--- src/rtl/boot_loader.sv ---
// -----------------------------------------------------------------------------
// boot_loader
//   Receives a program image over a byte stream and writes it into a 128-bit
//   wide instruction memory one 32-bit slot at a time. The core is held in
//   reset until the image is fully written.
//
//   Stream format: a 4-byte little-endian word count N. If 0 < N <= 65536, it
//   is followed by N little-endian 32-bit instruction words.
//
// Ports
//   clk        in   clock, rising edge
//   rst        in   asynchronous reset, active low
//   rx_data    in   [7:0] received byte
//   rx_valid   in   one-cycle strobe qualifying rx_data
//   rx_ready   out  loader can take a byte (HDR / DATA)
//   stall      in   fetch stalled; a pending write waits while high
//   iw_we      out  instruction-memory write request (only in WRITE)
//   iw_addr    out  [13:0] bundle index = word index [15:2]
//   iw_slot    out  [1:0]  slot in bundle = word index [1:0]
//   iw_data    out  [31:0] instruction word
//   hold_core  out  high in every state except DONE
//   done       out  level, load finished
//   err        out  level, header count out of range
//   overrun    out  sticky, a byte arrived while rx_ready was low
//   tx_data    out  [7:0] status byte (AA = done, EE = error)
//   tx_valid   out  one-cycle strobe for tx_data
//   state_dbg  out  [2:0] current FSM state, for observation only
//
// Handshake: a byte is consumed on a rising edge where rx_valid and rx_ready
// are both high. A write is accepted on a rising edge where iw_we is high and
// stall is low; until then iw_we/iw_addr/iw_slot/iw_data hold steady.
// -----------------------------------------------------------------------------
module boot_loader (
   input  logic        clk,
   input  logic        rst,
   input  logic [7:0]  rx_data,
   input  logic        rx_valid,
   output logic        rx_ready,
   input  logic        stall,
   output logic        iw_we,
   output logic [13:0] iw_addr,
   output logic [1:0]  iw_slot,
   output logic [31:0] iw_data,
   output logic        hold_core,
   output logic        done,
   output logic        err,
   output logic        overrun,
   output logic [7:0]  tx_data,
   output logic        tx_valid,
   output logic [2:0]  state_dbg
);

   localparam logic [2:0] S_HDR   = 3'd0;
   localparam logic [2:0] S_DATA  = 3'd1;
   localparam logic [2:0] S_WRITE = 3'd2;
   localparam logic [2:0] S_DONE  = 3'd3;
   localparam logic [2:0] S_ERR   = 3'd4;

   localparam logic [31:0] MAX_WORDS = 32'd65536;

   logic [2:0]  state_q,    state_d;
   logic [1:0]  bcnt_q,     bcnt_d;
   logic [31:0] n_q,        n_d;
   logic [31:0] data_q,     data_d;
   logic [15:0] w_q,        w_d;
   logic        overrun_q,  overrun_d;
   logic        tx_valid_q, tx_valid_d;
   logic [7:0]  tx_data_q,  tx_data_d;

   logic        take;
   logic [31:0] n_next;
   logic [31:0] data_next;

   // Status outputs decode directly from state, so an async reset in WRITE
   // drops iw_we without waiting for a clock.
   assign rx_ready  = (state_q == S_HDR) || (state_q == S_DATA);
   assign iw_we     = (state_q == S_WRITE);
   assign hold_core = (state_q != S_DONE);
   assign done      = (state_q == S_DONE);
   assign err       = (state_q == S_ERR);
   assign iw_addr   = w_q[15:2];
   assign iw_slot   = w_q[1:0];
   assign iw_data   = data_q;
   assign overrun   = overrun_q;
   assign tx_valid  = tx_valid_q;
   assign tx_data   = tx_data_q;
   assign state_dbg = state_q;

   assign take = rx_valid && rx_ready;

   always_comb begin
      // Incoming byte merged into its little-endian lane; the header decision
      // is made on the merged value so the transition happens at the 4th byte.
      n_next    = n_q;
      n_next[{bcnt_q, 3'b000} +: 8] = rx_data;
      data_next = data_q;
      data_next[{bcnt_q, 3'b000} +: 8] = rx_data;

      state_d    = state_q;
      bcnt_d     = bcnt_q;
      n_d        = n_q;
      data_d     = data_q;
      w_d        = w_q;
      overrun_d  = overrun_q | (rx_valid & ~rx_ready);
      tx_valid_d = 1'b0;
      tx_data_d  = tx_data_q;

      case (state_q)
         S_HDR: begin
            if (take) begin
               n_d    = n_next;
               bcnt_d = bcnt_q + 2'd1;
               if (bcnt_q == 2'd3) begin
                  if (n_next == 32'd0) begin
                     state_d    = S_DONE;
                     tx_valid_d = 1'b1;
                     tx_data_d  = 8'hAA;
                  end else if (n_next > MAX_WORDS) begin
                     state_d    = S_ERR;
                     tx_valid_d = 1'b1;
                     tx_data_d  = 8'hEE;
                  end else begin
                     state_d = S_DATA;
                  end
               end
            end
         end
         S_DATA: begin
            if (take) begin
               data_d = data_next;
               bcnt_d = bcnt_q + 2'd1;
               if (bcnt_q == 2'd3) begin
                  state_d = S_WRITE;
               end
            end
         end
         S_WRITE: begin
            if (!stall) begin
               w_d = w_q + 16'd1;
               // Compare in 32 bits: N may be 65536, one past W's range.
               if (({16'd0, w_q} + 32'd1) == n_q) begin
                  state_d    = S_DONE;
                  tx_valid_d = 1'b1;
                  tx_data_d  = 8'hAA;
               end else begin
                  state_d = S_DATA;
               end
            end
         end
         S_DONE:  state_d = S_DONE;
         S_ERR:   state_d = S_ERR;
         default: state_d = S_HDR;
      endcase
   end

   always_ff @(posedge clk or negedge rst) begin
      if (!rst) begin
         state_q    <= S_HDR;
         bcnt_q     <= 2'd0;
         n_q        <= 32'd0;
         data_q     <= 32'd0;
         w_q        <= 16'd0;
         overrun_q  <= 1'b0;
         tx_valid_q <= 1'b0;
         tx_data_q  <= 8'd0;
      end else begin
         state_q    <= state_d;
         bcnt_q     <= bcnt_d;
         n_q        <= n_d;
         data_q     <= data_d;
         w_q        <= w_d;
         overrun_q  <= overrun_d;
         tx_valid_q <= tx_valid_d;
         tx_data_q  <= tx_data_d;
      end
   end

endmodule

--- config.mk ---
export PLATFORM = asap7
export DESIGN_NAME = boot_loader
export DESIGN_NICKNAME = d
export VERILOG_FILES = /design/src/rtl/boot_loader.sv
export SDC_FILE = /design/constraint.sdc
export NUM_CORES = 1
export LEC_CHECK = 0
export BUFFER_PORTS_ARGS = -buffer_cell BUFx2_ASAP7_75t_R
export CORE_UTILIZATION = 45
export CORNER = TC
export DETAILED_ROUTE_END_ITERATION = 10
export PLACE_DENSITY_LB_ADDON = 0.3
export SLEW_MARGIN = 20
export SYNTH_ARGS = -nofsm -noshare
export SYNTH_HDL_FRONTEND = slang
export SYNTH_SLANG_ARGS = --single-unit
--- constraint.sdc ---
# times in ps, capacitances in fF
create_clock -name clk -period 620 [get_ports clk]
set_input_delay 93 -clock clk [delete_from_list [all_inputs] [get_ports clk]]
set_output_delay 93 -clock clk [all_outputs]
set_load 1 [all_outputs]
--- asap7_excerpts/config.mk ---
# Excerpt of asap7/config.mk
# A value set with ?= is a default, which the design's own settings replace.
export DONT_USE_CELLS          = *x1p*_ASAP7* *xp*_ASAP7*
export DONT_USE_CELLS          += SDF* ICG*
export IO_PLACER_H             ?= M4
export IO_PLACER_V             ?= M5
export MIN_ROUTING_LAYER       ?= M2
export MIN_CLK_ROUTING_LAYER   ?= M4
export MAX_ROUTING_LAYER       ?= M7
--- asap7_excerpts/tech.lef ---
# Excerpt of asap7/lef/asap7_tech_1x_201209.lef
LAYER M2
  TYPE ROUTING ;
  DIRECTION HORIZONTAL ;
  WIDTH 0.018 ;
  PITCH 0.045 0.036 ;
END M2
LAYER M3
  TYPE ROUTING ;
  DIRECTION VERTICAL ;
  PITCH 0.036 ;
  WIDTH 0.018 ;
END M3
LAYER M4
  TYPE ROUTING ;
  DIRECTION HORIZONTAL ;
  PITCH 0.048 ;
  WIDTH 0.024 ;
END M4
LAYER M5
  TYPE ROUTING ;
  DIRECTION VERTICAL ;
  PITCH 0.048 ;
  WIDTH 0.024 ;
END M5
LAYER M6
  TYPE ROUTING ;
  DIRECTION HORIZONTAL ;
  PITCH 0.064 ;
  WIDTH 0.032 ;
END M6
LAYER M7
  TYPE ROUTING ;
  DIRECTION VERTICAL ;
  PITCH 0.064 ;
  WIDTH 0.032 ;
  TYPE ROUTING ;
  DIRECTION VERTICAL ;
END M7
# Excerpt of asap7/lef/asap7sc7p5t_28_R_1x_220121a.lef
SITE asap7sc7p5t
  CLASS CORE ;
  SIZE 0.054 BY 0.270 ;
END asap7sc7p5t
--- asap7_excerpts/setRC.tcl ---
# Excerpt of asap7/setRC.tcl
# kohm/um and fF/um, for estimates until the routed wires are extracted.
set_layer_rc -layer M2 -resistance 4.62311E-02 -capacitance 1.84542E-01
set_layer_rc -layer M3 -resistance 3.63251E-02 -capacitance 1.53955E-01
set_layer_rc -layer M4 -resistance 2.03083E-02 -capacitance 1.89434E-01
set_layer_rc -layer M5 -resistance 1.93005E-02 -capacitance 1.71593E-01
set_layer_rc -layer M6 -resistance 1.18619E-02 -capacitance 1.76146E-01
set_layer_rc -layer M7 -resistance 1.25311E-02 -capacitance 1.47030E-01
set_wire_rc -signal -resistance 3.23151E-02 -capacitance 1.73323E-01
set_wire_rc -clock -resistance 5.13971E-02 -capacitance 1.44549E-01
--- asap7_excerpts/cells.lib ---
/* Parts of the Liberty data used for synthesis and timing (excerpt, values as in the source). It
   holds, for a selection of cell families, the type with the most instances after synthesis of run
   1. It also covers part of the worst setup path after layout of run 1. Some of that path's arcs
   have their delay table, with only the index points near the path's slews and loads. Where several
   tables fit an arc's edges, the slowest sets its delay; tables that set no delay on this path are
   left out. The other tables are samples, cut to their first index points. Units and nominal
   conditions, the same in each file, are given once. Everything else is left out. */
/* asap7/lib/NLDM/asap7sc7p5t_AO_RVT_TT_nldm_211120.lib.gz */
library (asap7sc7p5t_AO_RVT_TT_nldm_211120) {
  delay_model : table_lookup;
  capacitive_load_unit (1,ff);
  leakage_power_unit : "1pW";
  time_unit : "1ps";
  voltage_unit : "1V";
  nom_temperature : 25;
  nom_voltage : 0.7;
  operating_conditions (PVT_0P7V_25C) {
    process : 1;
    temperature : 25;
    voltage : 0.7;
  }
  lu_table_template (delay_template_7x7_x1) {
    variable_1 : input_net_transition;
    variable_2 : total_output_net_capacitance;
  }
  cell (AO21x1_ASAP7_75t_R) {
    area : 0.08748;
    leakage_power () {
      value : 121.333;
    }
    pin (Y) {
      direction : output;
      function : "(A1 * A2) + (B)";
      max_capacitance : 46.08;
    }
    pin (A1) {
      direction : input;
      capacitance : 0.556025;
      rise_capacitance : 0.556025;
      fall_capacitance : 0.547479;
    }
    pin (A2) {
      direction : input;
      capacitance : 0.57002;
      rise_capacitance : 0.57002;
      fall_capacitance : 0.56961;
    }
    pin (B) {
      direction : input;
      capacitance : 0.570737;
      rise_capacitance : 0.56451;
      fall_capacitance : 0.570737;
    }
  }
  cell (AO32x1_ASAP7_75t_R) {
    area : 0.11664;
    pin (Y) {
      direction : output;
      function : "(A1 * A2 * A3) + (B1 * B2)";
      max_capacitance : 46.08;
      timing () {
        related_pin : "B1";
        timing_sense : positive_unate;
        timing_type : combinational;
        when : "(A1 * A2 * !A3 * B2)";
        cell_fall (delay_template_7x7_x1) {
          index_1 ("5, 10, 20");
          index_2 ("0.72, 1.44");
          values ( \
            "28.1341, 31.5512", \
            "29.5465, 33.0748", \
            "32.463, 35.9005" \
          );
        }
      }
    }
    pin (A1) {
      direction : input;
      capacitance : 0.502399;
      rise_capacitance : 0.498511;
      fall_capacitance : 0.502399;
    }
    pin (A2) {
      direction : input;
      capacitance : 0.416872;
      rise_capacitance : 0.416872;
      fall_capacitance : 0.413182;
    }
    pin (A3) {
      direction : input;
      capacitance : 0.465327;
      rise_capacitance : 0.465327;
      fall_capacitance : 0.461051;
    }
    pin (B1) {
      direction : input;
      capacitance : 0.443051;
      rise_capacitance : 0.443051;
      fall_capacitance : 0.443037;
    }
    pin (B2) {
      direction : input;
      capacitance : 0.401133;
      rise_capacitance : 0.401133;
      fall_capacitance : 0.395474;
    }
  }
}
/* asap7/lib/NLDM/asap7sc7p5t_INVBUF_RVT_TT_nldm_220122.lib.gz */
library (asap7sc7p5t_INVBUF_RVT_TT_nldm_211120) {
  cell (INVx1_ASAP7_75t_R) {
    area : 0.04374;
    leakage_power () {
      value : 51.1588;
    }
    pin (Y) {
      direction : output;
      function : "!A";
      max_capacitance : 46.08;
    }
    pin (A) {
      direction : input;
      capacitance : 0.619928;
      rise_capacitance : 0.619928;
      fall_capacitance : 0.619647;
    }
  }
}
/* asap7/lib/NLDM/asap7sc7p5t_OA_RVT_TT_nldm_211120.lib.gz */
library (asap7sc7p5t_OA_RVT_TT_nldm_211120) {
  lu_table_template (delay_template_7x7_x1) {
    variable_1 : input_net_transition;
    variable_2 : total_output_net_capacitance;
  }
  cell (OA211x2_ASAP7_75t_R) {
    area : 0.11664;
    pin (Y) {
      direction : output;
      function : "(A1 * B * C) + (A2 * B * C)";
      max_capacitance : 92.16;
      timing () {
        related_pin : "A2";
        timing_sense : positive_unate;
        timing_type : combinational;
        cell_fall (delay_template_7x7_x1) {
          index_1 ("10, 20, 40, 80, 160");
          index_2 ("1.44, 2.88, 5.76");
          values ( \
            "32.887, 36.8456, 43.1907", \
            "35.7935, 39.7477, 46.1009", \
            "42.454, 46.3592, 52.7151", \
            "53.2941, 57.3994, 63.9327", \
            "68.507, 72.948, 79.8174" \
          );
        }
      }
    }
    pin (A1) {
      direction : input;
      capacitance : 0.488092;
      rise_capacitance : 0.483123;
      fall_capacitance : 0.488092;
    }
    pin (A2) {
      direction : input;
      capacitance : 0.516908;
      rise_capacitance : 0.516651;
      fall_capacitance : 0.516908;
    }
    pin (B) {
      direction : input;
      capacitance : 0.393812;
      rise_capacitance : 0.393812;
      fall_capacitance : 0.387549;
    }
    pin (C) {
      direction : input;
      capacitance : 0.404454;
      rise_capacitance : 0.404454;
      fall_capacitance : 0.395856;
    }
  }
}
/* asap7/lib/NLDM/asap7sc7p5t_SEQ_RVT_TT_nldm_220123.lib */
library (asap7sc7p5t_SEQ_RVT_TT_nldm_220123) {
  lu_table_template (delay_template_7x7) {
    variable_1 : input_net_transition;
    variable_2 : total_output_net_capacitance;
  }
  power_lut_template (passive_power_template_7x1) {
    variable_1 : input_transition_time;
  }
  cell (DFFASRHQNx1_ASAP7_75t_R) {
    area : 0.37908;
    leakage_power () {
      value : 288.555;
    }
    pin (QN) {
      direction : output;
      function : "IQN";
      max_capacitance : 46.08;
      timing () {
        related_pin : "CLK";
        timing_sense : non_unate;
        timing_type : rising_edge;
        cell_fall (delay_template_7x7) {
          index_1 ("20, 40");
          index_2 ("5.76, 11.52");
          values ( \
            "85.7377, 107.359", \
            "91.4094, 113.046" \
          );
        }
      }
    }
    pin (CLK) {
      direction : input;
      capacitance : 0.462899;
      rise_capacitance : 0.462899;
      fall_capacitance : 0.461096;
      internal_power () {
        when : "(!D * !RESETN * !SETN * !QN)";
        rise_power (passive_power_template_7x1) {
          index_1 ("5, 10");
          values ( \
            "0.267014, 0.264108" \
          );
        }
      }
    }
    pin (D) {
      direction : input;
      capacitance : 0.561679;
      rise_capacitance : 0.561679;
      fall_capacitance : 0.558755;
    }
    pin (RESETN) {
      direction : input;
      capacitance : 0.73979;
      rise_capacitance : 0.73979;
      fall_capacitance : 0.737324;
    }
    pin (SETN) {
      direction : input;
      capacitance : 1.07945;
      rise_capacitance : 1.07724;
      fall_capacitance : 1.07945;
    }
    ff (IQN,IQNN) {
      clear : "!SETN";
      clocked_on : "CLK";
      next_state : "!D";
      preset : "!RESETN";
    }
  }
}
/* asap7/lib/NLDM/asap7sc7p5t_SIMPLE_RVT_TT_nldm_211120.lib.gz */
library (asap7sc7p5t_SIMPLE_RVT_TT_nldm_211120) {
  lu_table_template (delay_template_7x7_x1) {
    variable_1 : input_net_transition;
    variable_2 : total_output_net_capacitance;
  }
  cell (NAND3x2_ASAP7_75t_R) {
    area : 0.2916;
    pin (Y) {
      direction : output;
      function : "(!A) + (!B) + (!C)";
      max_capacitance : 92.16;
      timing () {
        related_pin : "C";
        timing_sense : negative_unate;
        timing_type : combinational;
        cell_rise (delay_template_7x7_x1) {
          index_1 ("10, 20, 40");
          index_2 ("2.88, 5.76, 11.52");
          values ( \
            "19.3712, 25.4416, 37.1671", \
            "22.8768, 28.9642, 40.6986", \
            "30.3928, 36.5125, 48.3052" \
          );
        }
      }
    }
    pin (A) {
      direction : input;
      capacitance : 2.64384;
      rise_capacitance : 2.63564;
      fall_capacitance : 2.64384;
    }
    pin (B) {
      direction : input;
      capacitance : 2.58437;
      rise_capacitance : 2.58437;
      fall_capacitance : 2.48256;
    }
    pin (C) {
      direction : input;
      capacitance : 2.38467;
      rise_capacitance : 2.38467;
      fall_capacitance : 2.26772;
    }
  }
  cell (NOR2x1_ASAP7_75t_R) {
    area : 0.08748;
    leakage_power () {
      value : 82.0628;
    }
    pin (Y) {
      direction : output;
      function : "(!A * !B)";
      max_capacitance : 46.08;
    }
    pin (A) {
      direction : input;
      capacitance : 1.00136;
      rise_capacitance : 0.963743;
      fall_capacitance : 1.00136;
    }
    pin (B) {
      direction : input;
      capacitance : 1.01718;
      rise_capacitance : 1.01718;
      fall_capacitance : 1.01471;
    }
  }
  cell (OR5x1_ASAP7_75t_R) {
    area : 0.11664;
    pin (Y) {
      direction : output;
      function : "(A) + (B) + (C) + (D) + (E)";
      max_capacitance : 46.08;
      timing () {
        related_pin : "A";
        timing_sense : positive_unate;
        timing_type : combinational;
        cell_fall (delay_template_7x7_x1) {
          index_1 ("20, 40, 80, 160");
          index_2 ("5.76, 11.52, 23.04, 46.08");
          values ( \
            "63.3391, 83.8925, 122.037, 196.901", \
            "68.7139, 89.2753, 127.391, 202.287", \
            "78.1715, 98.5103, 136.784, 211.576", \
            "91.5553, 112.456, 150.986, 225.877" \
          );
        }
      }
    }
    pin (A) {
      direction : input;
      capacitance : 0.516661;
      rise_capacitance : 0.516661;
      fall_capacitance : 0.515297;
    }
    pin (B) {
      direction : input;
      capacitance : 0.469667;
      rise_capacitance : 0.458156;
      fall_capacitance : 0.469667;
    }
    pin (C) {
      direction : input;
      capacitance : 0.468006;
      rise_capacitance : 0.456165;
      fall_capacitance : 0.468006;
    }
    pin (D) {
      direction : input;
      capacitance : 0.468636;
      rise_capacitance : 0.457041;
      fall_capacitance : 0.468636;
    }
    pin (E) {
      direction : input;
      capacitance : 0.505944;
      rise_capacitance : 0.493509;
      fall_capacitance : 0.505944;
    }
  }
}
# [After elaboration in Yosys (flattened, before gate mapping)]
# Cells that the tools add are included.
[totals] reg_bits=95 input_bits=12 output_inout_bits=66 wordCells=70
[op_classes] add_sub_neg=4 order_cmp=1 n_eq_ne=14 shifts=2 muxes=25 bitwise=4 n_reduce_logical=12
[op_table] operator="bitwise mux 32 bit" count=2
[op_table] operator="two-way mux 8 bit" count=6
[op_table] operator="equality test 17 x 32 -> 1 bit" count=1
[op_table] operator="> comparator 32 x 17 -> 1 bit, second input constant" count=1
[op_table] operator="zero test 32 bit" count=1
[op_table] operator="variable shift 8 x 7 -> 32 bit, first input constant" count=1
[op_table] operator="variable part select 8 x 7 -> 32 bit" count=1
[op_table] operator="two-way mux 3 bit" count=7
[op_table] operator="adder 16 x 1 -> 17 bit, second input constant" count=1
[op_table] operator="adder 16 x 1 -> 16 bit, second input constant" count=1
[op_table] operator="one-hot mux 8 bit (2 select lines)" count=1
[op_table] operator="one-hot mux 3 bit (5 select lines)" count=1
[op_table] operator="AND reduction 2 bit" count=4
[op_table] operator="negation 5 -> 7 bit" count=1
[op_table] operator="equality test 3 x 2 -> 1 bit, second input constant" count=2
[op_table] operator="two-way mux 1 bit" count=6
[op_table] operator="!= test 2 x 1 -> 1 bit, second input constant" count=3
[op_table] operator="!= test 2 bit, second input constant" count=3
[op_table] operator="AND reduction 6 bit" count=1
[op_table] operator="AND reduction 5 bit" count=1
[op_table] operator="equality test 3 x 1 -> 1 bit, second input constant" count=1
[op_table] operator="equality test 3 bit, second input constant" count=1
[op_table] operator="zero test 3 bit" count=1
[op_table] operator="!= test 3 x 1 -> 1 bit, second input constant" count=1
[op_table] operator="other kinds (12)" count=13

# [Logic depth before layout (Yosys ltp)]
# Gate-level depths: netlist of run 1.
[depth] depth_word=9 depth_mapped=9 mapped_depth_nobuf=7

# [Worst setup path after synthesis of run 1]
# OpenSTA, ideal clock, no wires.
[synth_path] path_kind="register to register" start="reg w_q[1]" end="reg tx_data_q[6], in the netlist tx_data[6]" arrival_ps=357.4 slack_ps=241.6 stages_incl_launch_ff=9 n_path_buf=1 synth_period_minus_slack_ps=378.4 cell_sequence="DFFASRHQNx1 > OR5x1 > BUFx6f > OR3x1 > OA21x2 > OR4x1 > OA211x2 > NAND3x2 > AO32x2"
[synth_between] elab_chain_len=4
[synth_lines] element="from (decl)" line_no="65" rtl="logic [15:0] w_q, w_d;"
[synth_lines] element="from (signal assigned)" line_no="171" rtl="w_q <= w_d;"
[synth_lines] element="adder 16 x 1 -> 17 bit" line_no="141" rtl="if (({16'd0, w_q} + 32'd1) == n_q) begin"
[synth_lines] element="equality test 17 x 32 -> 1 bit" line_no="141"
[synth_lines] element="!= test 2 x 1 -> 1 bit (no line)"
[synth_lines] element="AND reduction 6 bit (no line)"
[synth_lines] element="to (signal assigned)" line_no="174" rtl="tx_data_q <= tx_data_d;"
[synth_lines] element="to (decl)" line_no="68" rtl="logic [7:0] tx_data_q, tx_data_d;"
# No other way between the ends.
# A chain may end at the register's enable or synchronous reset.

# [Worst setup path in the final report of run 1]
[layout_path] start="reg w_q[0]" end="reg tx_data_q[6], in the netlist tx_data[6]"
# The elaborated chain is that of the path after synthesis.

# [The excerpt's cells in the synthesized netlist of run 1]
[synth_cell_usage] cell="DFFASRHQNx1" count=89 total_area_um2=33.738
[synth_cell_usage] cell="INVx1" count=75 total_area_um2=3.280
[synth_cell_usage] cell="NOR2x1" count=65 total_area_um2=5.686
[synth_cell_usage] cell="AO21x1" count=60 total_area_um2=5.249
[synth_cell_usage] cell="OA211x2" count=6 total_area_um2=0.700
[synth_cell_usage] cell="NAND3x2" count=1 total_area_um2=0.292
[synth_cell_usage] cell="AO32x1" count=1 total_area_um2=0.117
[synth_cell_usage] cell="OR5x1" count=1 total_area_um2=0.117
[synth_cell_usage] cell="other types (28)" count=233 total_area_um2=24.524
[synth_cell_usage] cell="total" count=531 total_area_um2=73.702

# [Cell delays on the worst setup path of the routed design of run 1]
# Extracted parasitics: loads include the wires, and delays are computed at the effective capacitance, not at the whole load.
[layout_path_start] path_kind="register to register" launch_clock_arrival_ps=66.2
[layout_path_arcs] cell="DFFASRHQNx1" arc="CLK->QN" edge_in_out="rise->fall" input_wire_delay_ps=0.0 input_transition_ps=27.4 load_cap_fF=6.51 arc_delay_ps=90.4 out_arrival_ps=156.6
[layout_path_arcs] cell="OR5x1" arc="A->Y" edge_in_out="fall->fall" input_wire_delay_ps=0.5 input_transition_ps=63.1 load_cap_fF=11.59 arc_delay_ps=94.2 out_arrival_ps=251.3
[layout_path_arcs] cell="OR4x1" arc="A->Y" edge_in_out="fall->fall" input_wire_delay_ps=1.4 input_transition_ps=92.9 load_cap_fF=4.82 arc_delay_ps=70.0 out_arrival_ps=322.7
[layout_path_arcs] cell="OA211x2" arc="A2->Y" edge_in_out="fall->fall" input_wire_delay_ps=0.3 input_transition_ps=45.2 load_cap_fF=0.66 arc_delay_ps=41.7 out_arrival_ps=364.8
[layout_path_arcs] cell="AO32x1" arc="B1->Y" edge_in_out="fall->fall" input_wire_delay_ps=0.1 input_transition_ps=12.8 load_cap_fF=0.65 arc_delay_ps=30.0 out_arrival_ps=394.9
[layout_path_arcs] cell="OA211x2" arc="A2->Y" edge_in_out="fall->fall" input_wire_delay_ps=0.0 input_transition_ps=11.3 load_cap_fF=3.13 arc_delay_ps=37.6 out_arrival_ps=432.5
[layout_path_arcs] cell="NAND3x2" arc="C->Y" edge_in_out="fall->rise" input_wire_delay_ps=0.4 input_transition_ps=21.6 load_cap_fF=3.08 arc_delay_ps=23.8 out_arrival_ps=456.8
[layout_path_arcs] cell="AO32x2" arc="A3->Y" edge_in_out="rise->rise" input_wire_delay_ps=0.3 input_transition_ps=27.6 load_cap_fF=0.67 arc_delay_ps=30.0 out_arrival_ps=487.1
[layout_capture] arrival_ps=487.1 required_time_ps=669.3 slack_ps=182.1

==> summary.md, run 1 <==
| Metric | Value |
|---|---|
| Pin count of the biggest net entering global routing | `48` |
| Post-synthesis sequential area ratio | `45.8%` |
| CTS tree | `built` |
| Worst skew pair latency | `67 ps` |
| WS Path Type | `reg -> reg` |
| Die area | `219 sq um` |
| Number of synthesized register bits | `89` |
| Die height | `14.8 um` |
| Critical Path Start Type | `flop` |
| Most frequent CP cell | `OA211x2` |
| Worst Max-Slew Pin Slew | `162 ps` |
| Antenna-violating nets left | `0` |
| Worst vdd ir | `1480 uV` |
| Max frequency | `2.28 GHz` |
| Antenna cells | `0` |
| Setup TNS | `0 ps` |
| Routed M2 length | `570 um` |
| Critical path's largest stage delay | `94 ps` |
| Drt pass-1 iters | `4` |
| Worst Hold Class | `in -> async` |
| M4 Wirelength | `158 um` |
| Adder-cell area share of the yosys netlist | `0%` |
| Fillcell total | `867` |
| Share of cells above drive strength 1 | `25.8%` |
| 1st-iter DRT viols | `122` |
| Hold_buf cts | `0` |
| Gr usage total | `8.78%` |
| Yosys top cell by area | `DFFASRHQNx1` |
| Clock buffer count from CTS | `9` |
| XOR/XNOR Fraction of Synth Area | `6.31%` |
| Crit path arrival time | `487 ps` |
| Floorplan row count | `47` |
| Leak | `60.5 nW` |
| Most numerous cell in the Yosys netlist | `DFFASRHQNx1` |
| Total power divided by cell area | `4500 nW/um^2` |
| CTS max path bufs | `2` |
| Worst path slowest cell | `OR5x1` |
| Post-route DRC violation count | `0` |
| Number of global-route vias before repair | `4844` |
| Core Box Area | `162 sq um` |
| Fin nets | `681` |
| Post-synth cell types | `36` |
| # resized after CTS | `0` |
| Synth async-reset ratio | `100%` |
| Combinational family with the most area after synthesis | `simple AND/OR/NAND/NOR gates` |
| Max Slew Vio Count | `0` |
| Routed len/inst | `1.97 um` |
| Worst Setup EP | `tx_data[6]$_DFFE_PN0P_` |
| Vias | `5195` |
| Routed wl M3 | `750 um` |
| Max-Cap Viols | `0` |
| Clk sinks | `89` |
| Root Buffer | `BUFx4` |
| Worst Setup SP | `w_q[0]$_DFFE_PN0P_` |
| Vias/cell | `6.76` |
| Global-route wire length before repair | `2430 um` |
| WL final | `1520 um` |
| Main synth FF type | `DFFASRHQNx1` |
| Clock Skew | `4.49 ps` |
| Reg2Reg Launch Point | `w_q[0]$_DFFE_PN0P_` |
| RR Endpoint | `tx_data[6]$_DFFE_PN0P_` |
| Final Worst Setup Slack | `182 ps` |
| Top post-synthesis cells by count | `DFFASRHQNx1 (89), INVx1 (75), NOR2x1 (65), AO21x1 (60), BUFx2 (35)` |
| Final setup fails | `0` |
| Routability cong. | `0.573` |
| Post-synthesis simple-gate area fraction | `24.2%` |
| Worst R2R Setup Slack | `182 ps` |
| Hold Vio Cnt, Final | `0` |
| Synth Instances | `531` |
| Place WS | `186 ps` |
| Tcrit/Tclk final | `70.6%` |
| Boundary Pins | `78` |
| RSZ-0062 raised after global routing | `no` |
| Detailed Place HPWL | `1100 um` |
| Synthesized area | `73.7 sq um` |
| Max H-tree Level | `3` |
| Area delta synth->final | `15.3%` |
| Period minus WS final | `438 ps` |
| Synth warn | `1` |
| Die W | `14.8 um` |
| CTS clock-pin slew for the worst setup and hold paths | `27 ps` |
| Largest fanout on the critical path | `13` |
| Synth area leaders | `DFFASRHQNx1 (46%), NOR2x1 (7.7%), AO21x1 (7.1%), XNOR2x2 (5.2%), INVx1 (4.5%)` |
| Postcts setup bufs | `0` |
| Mean Syn Cell Area | `0.139 sq um` |
| Crit-path cells | `OR5x1, OR4x1, OA211x2, AO32x1, OA211x2, NAND3x2, AO32x2` |
| Status | `finished clean` |
| Required @ worst endpoint | `669 ps` |
| Port buffer count | `75` |
| GR Overflow Total | `0` |
| Post-synthesis compound-gate area fraction | `15.2%` |
| Worst R2R Path Depth | `7` |
| Slew HR | `49.4%` |
| Initial Util | `45.6%` |
| Share of the synthesized area in the top cell type | `45.8%` |
| Endpoint class of the critical path | `flop` |
## critical path, delay by kind of cell (launching register included)
kind / cells / cell delay, ps
compound gates: 4 / 139
flops: 1 / 90
simple gates: 3 / 188
## where the power goes
group          internal (W)  switching, W  leakage, nW  total (W)
clock network     0.0000427     0.0000616         2.15   0.000104
registers          0.000162     0.0000260         16.6   0.000188
logic             0.0000449     0.0000449         41.8  0.0000899
## area by class of cell
cell class | instances | area [sq um] | share of cell area (%)
multi-input cells | 327 | 33.7 | 39.6
clock inverters | 4 | 0.627 | 0.738
clock buffers | 12 | 1.34 | 1.58
repair buffers | 76 | 5.57 | 6.56
flip-flops and latches | 89 | 33.7 | 39.7
inverters | 75 | 3.28 | 3.86
tie cells | 91 | 3.98 | 4.69
well taps | 94 | 2.74 | 3.23
## how the worst min path moves through the flow
stage / startpoint / end / slack [ps] / cells after the start
2_1_floorplan: tx_data[5]$_DFFE_PN0P_ / tx_data[5]$_DFFE_PN0P_ / 53 / 1
3_3_place_gp: tx_data[5]$_DFFE_PN0P_ / tx_data[5]$_DFFE_PN0P_ / 57 / 1
3_5_place_dp: tx_data[5]$_DFFE_PN0P_ / tx_data[5]$_DFFE_PN0P_ / 57 / 1
4_1_cts: rst / w_q[2]$_DFFE_PN0P_ / 47 / 1
5_1_grt: rx_valid / overrun$_DFF_PN0_ / 46 / 2
6_report: rst / w_q[4]$_DFFE_PN0P_ / 46 / 1
## metal layers
| metal | vias up | track usage, % | part of all wire [%] |
|---|---|---|---|
| M1 | 1928 | - | - |
| M2 | 2895 | 20.0 | 38 |
| M3 | 318 | 17.9 | 49 |
| M4 | 54 | 3.23 | 10 |
| M5 | 0 | 1.63 | 2.4 |
| M6 | 0 | 0 | 0 |
| M7 | - | 0 | 0 |
## registers in the layout (all words and copies together) (netlist names)
register   flops
bcnt_q         2
iw_data       32
n_q           32
overrun        1
state_dbg      3
tx_data        2
tx_valid       1
w_q           16
## kinds of logic after synthesis
family                    Yosys count
DFF                                89
AOI/OAI and AO/OA                 111
xor gates and xnor gates           29
buffers and inverters             113
other                               2
and+or+nand+nor                   187
## placed cells by master, fill, tap and decap left out, types with 11 or more instances in the layout
cell type,Yosys,layout
DFFASRHQNx1,89,89
TIEHIx1,1,89
INVx1,75,75
BUFx2,35,75
NOR2x1,65,65
AO21x1,60,60
OR3x1,25,25
NAND2x1,24,24
XNOR2x2,24,24
OA21x2,23,23
AND4x1,14,14
AND3x1,12,12
OR4x1,11,11
## metrics by stage
step | util, % | std cells | cell area (sq um) | hold WS (ps) | power (W)
floorplan | - | 620 | 77.6 | 53.3 | 0.000265
global placement | 51.3 | 752 | 83.0 | 56.7 | 0.000280
detailed placement | 51.3 | 752 | 83.0 | 57.4 | 0.000281
CTS | 52.5 | 768 | 84.9 | 46.8 | 0.000382
global route | 52.5 | 768 | 84.9 | 46.1 | 0.000394
finish | 52.5 | 768 | 84.9 | 46.3 | 0.000382
No activity file was read; power rests on OpenSTA's default activity.
==> run 2, diff against run 1 <==
==> constraint.sdc (replaced) <==
# times in ps, capacitances in fF
create_clock -name clk -period 450 [get_ports clk]
set_input_delay 67.5 -clock clk [delete_from_list [all_inputs] [get_ports clk]]
set_output_delay 67.5 -clock clk [all_outputs]
set_load 1 [all_outputs]
==> run 2 against run 1 <==
Net effect:
- sequential power rose by 34%
- largest power group unchanged
- utilization rose by 0.77 points
- worst hold slack got worse by 40 ps
- final area rose by 1.5%
- first-iteration DRC count rose by 9.0%
- clock power rose by 32%
- die area did not move
- register-to-register slack got worse by 140 ps
- critical path type unchanged
- combinational power rose by 51%
- final cell count rose by 1.4%
- non-clock buffer count rose by 11
- via count rose by 0.81%
==> summary.md, run 2 (synthesis results as in run 1) <==
| Metric | Value |
|---|---|
| Total power divided by cell area | `6100 nW/um^2 (+36%)` |
| Root Buffer | `BUFx4` |
| Vias | `5237 (+0.81%)` |
| Period minus WS final | `410 ps (-28.3 ps)` |
| Leak | `62.5 nW (+3.4%)` |
| Die area | `219 sq um (unchanged)` |
| M4 Wirelength | `156 um (-1.3%)` |
| WS Path Type | `reg -> reg` |
| Largest fanout on the critical path | `8 (-5)` |
| Hold Vio Cnt, Final | `0 (unchanged)` |
| Crit-path cells | `OR5x1, BUFx3, NOR3x1, XNOR2x2, AND5x1, AND5x1, AND3x1, OA211x2` |
| Routed len/inst | `2.00 um (+1.3%)` |
| Routed wl M3 | `789 um (+5.2%)` |
| Worst R2R Path Depth | `8 (+1)` |
| Max frequency | `2.44 GHz (+6.9%)` |
| Critical path's largest stage delay | `77 ps (-18 ps)` |
| Hold_buf cts | `0 (unchanged)` |
| Antenna-violating nets left | `0 (unchanged)` |
| Worst Max-Slew Pin Slew | `144 ps (-17.4 ps)` |
| Required @ worst endpoint | `499 ps (-171 ps)` |
| Drt pass-1 iters | `3 (-1)` |
| Core Box Area | `162 sq um (unchanged)` |
| Boundary Pins | `78 (unchanged)` |
| Detailed Place HPWL | `1140 um (+3.8%)` |
| Share of cells above drive strength 1 | `27.0% (+1.2 points)` |
| Final Worst Setup Slack | `40.4 ps (-142 ps)` |
| Crit path arrival time | `458 ps (-29 ps)` |
| Area of the multi-input gates | `33.7 sq um (unchanged)` |
| 1st-iter DRT viols | `133 (+9.0%)` |
| Tcrit/Tclk final | `91.0% (+20 points)` |
| WL final | `1560 um (+2.7%)` |
| Vias/cell | `6.72 (-0.62%)` |
| Die height | `14.8 um (unchanged)` |
| Routed M2 length | `560 um (-1.8%)` |
| Most frequent cells in the layout | `DFFASRHQNx1 (89), TIEHIx1 (89), INVx1 (75), BUFx2 (75), NOR2x1 (65)` |
| # resized after CTS | `0 (unchanged)` |
| Area delta synth->final | `16.9%` |
| Worst path slowest cell | `DFFASRHQNx1` |
| Fin nets | `692 (+1.6%)` |
| Gr usage total | `8.95% (+0.17 points)` |
| Critical Path Start Type | `flop` |
| Initial Util | `45.6% (unchanged)` |
| Post-route DRC violation count | `0 (unchanged)` |
| Setup TNS | `0 ps (unchanged)` |
| Pin count of the biggest net entering global routing | `80 (+67%)` |
| Status | `finished clean` |
| Worst vdd ir | `1980 uV (+34%)` |
| Die W | `14.8 um (unchanged)` |
| Final setup fails | `0 (unchanged)` |
| Clock Skew | `4.93 ps (+0.445 ps)` |
| Place WS | `50.5 ps (-135 ps)` |
| Clk sinks | `89 (unchanged)` |
| Fillcell total | `827 (-4.6%)` |
| CTS tree | `built` |
| CTS clock-pin slew for the worst setup and hold paths | `28 ps (about the same)` |
| Slew HR | `54.9% (+5.4 points)` |
| Endpoint class of the critical path | `flop` |
| Max Slew Vio Count | `0 (unchanged)` |
| Worst R2R Setup Slack | `40 ps (-142 ps)` |
| Number of global-route vias before repair | `4911 (+1.4%)` |
| Port buffer count | `75 (unchanged)` |
| Max H-tree Level | `3 (unchanged)` |
| Postcts setup bufs | `0 (unchanged)` |
| Worst Hold Class | `in -> async` |
| Max-Cap Viols | `0 (unchanged)` |
| RSZ-0062 raised after global routing | `no` |
| Clock buffer count from CTS | `9 (unchanged)` |
| GR Overflow Total | `0 (unchanged)` |
| CTS max path bufs | `2 (unchanged)` |
| Antenna cells | `0 (unchanged)` |
| Worst skew pair latency | `66 ps (about the same)` |
| Global-route wire length before repair | `2470 um (+1.4%)` |
| Most frequent CP cell | `AND5x1` |
| Floorplan row count | `47 (unchanged)` |
| Routability cong. | `0.566 (-1.3%)` |
| Sequential cell area | `33.7 sq um (unchanged)` |
==> run 2: final timing paths <==
path / end / from
max: state_dbg[1]$_DFFE_PN0P_ / w_q[3]$_DFFE_PN0P_
min: w_q[0]$_DFFE_PN0P_ / rst
max reg2reg: state_dbg[1]$_DFFE_PN0P_ / w_q[3]$_DFFE_PN0P_
min reg2reg: tx_data[5]$_DFFE_PN0P_ / tx_data[5]$_DFFE_PN0P_
max in group asynchronous: iw_data[27]$_DFFE_PN0P_ / rst
min in group clk: overrun$_DFF_PN0_ / rx_valid
==> run 2: cell type report <==
cell class	instances	share of cell area, %
Tap cell	94	3.18
Sequential cell	89	39.1
Timing Repair Buffer	87	8.05
Multi-Input combinational cell	327	39.1
Clock inverter	5	0.778
Tie cell	91	4.62
Clock buffer	11	1.35
Inverter	75	3.81
==> run 2: metal layers <==
| layer | up-vias | share of wire, % | global-route usage [%] |
|---|---|---|---|
| M1 | 1950 | - | - |
| M2 | 2902 | 36 | 19.7 |
| M3 | 315 | 51 | 18.4 |
| M4 | 70 | 10 | 3.30 |
| M5 | 0 | 3.3 | 2.29 |
| M6 | 0 | 0 | 0 |
| M7 | - | 0 | 0 |
==> run 2: through the flow <==
stage	hold WS (ps)	utilization (%)	cells	power, W	cell area (sq um)
after floorplan	46.3	-	620	0.000365	77.6
after global placement	56.9	51.8	761	0.000389	83.8
after detailed placement	58.9	51.8	761	0.000391	83.8
after CTS	22.2	52.9	777	0.000524	85.6
after global routing	3.39	53.3	779	0.000542	86.2
final	6.29	53.3	779	0.000526	86.2
==> run 2: worst max-delay path, delay by kind of cell, from the launching register on <==
family | cells | cell delay [ps]
AND/OR/NAND/NOR | 5 | 219
buffers and inverters | 1 | 38
XOR/XNOR | 1 | 28
flip-flops | 1 | 77
AO/OA/AOI/OAI | 1 | 27
==> run 2: power by group <==
group	internal, W	switching (W)	total (W)
clock network	0.0000520	0.0000852	0.000137
logic	0.0000660	0.0000704	0.000136
registers	0.000223	0.0000289	0.000252
total	0.000341	0.000185	0.000526
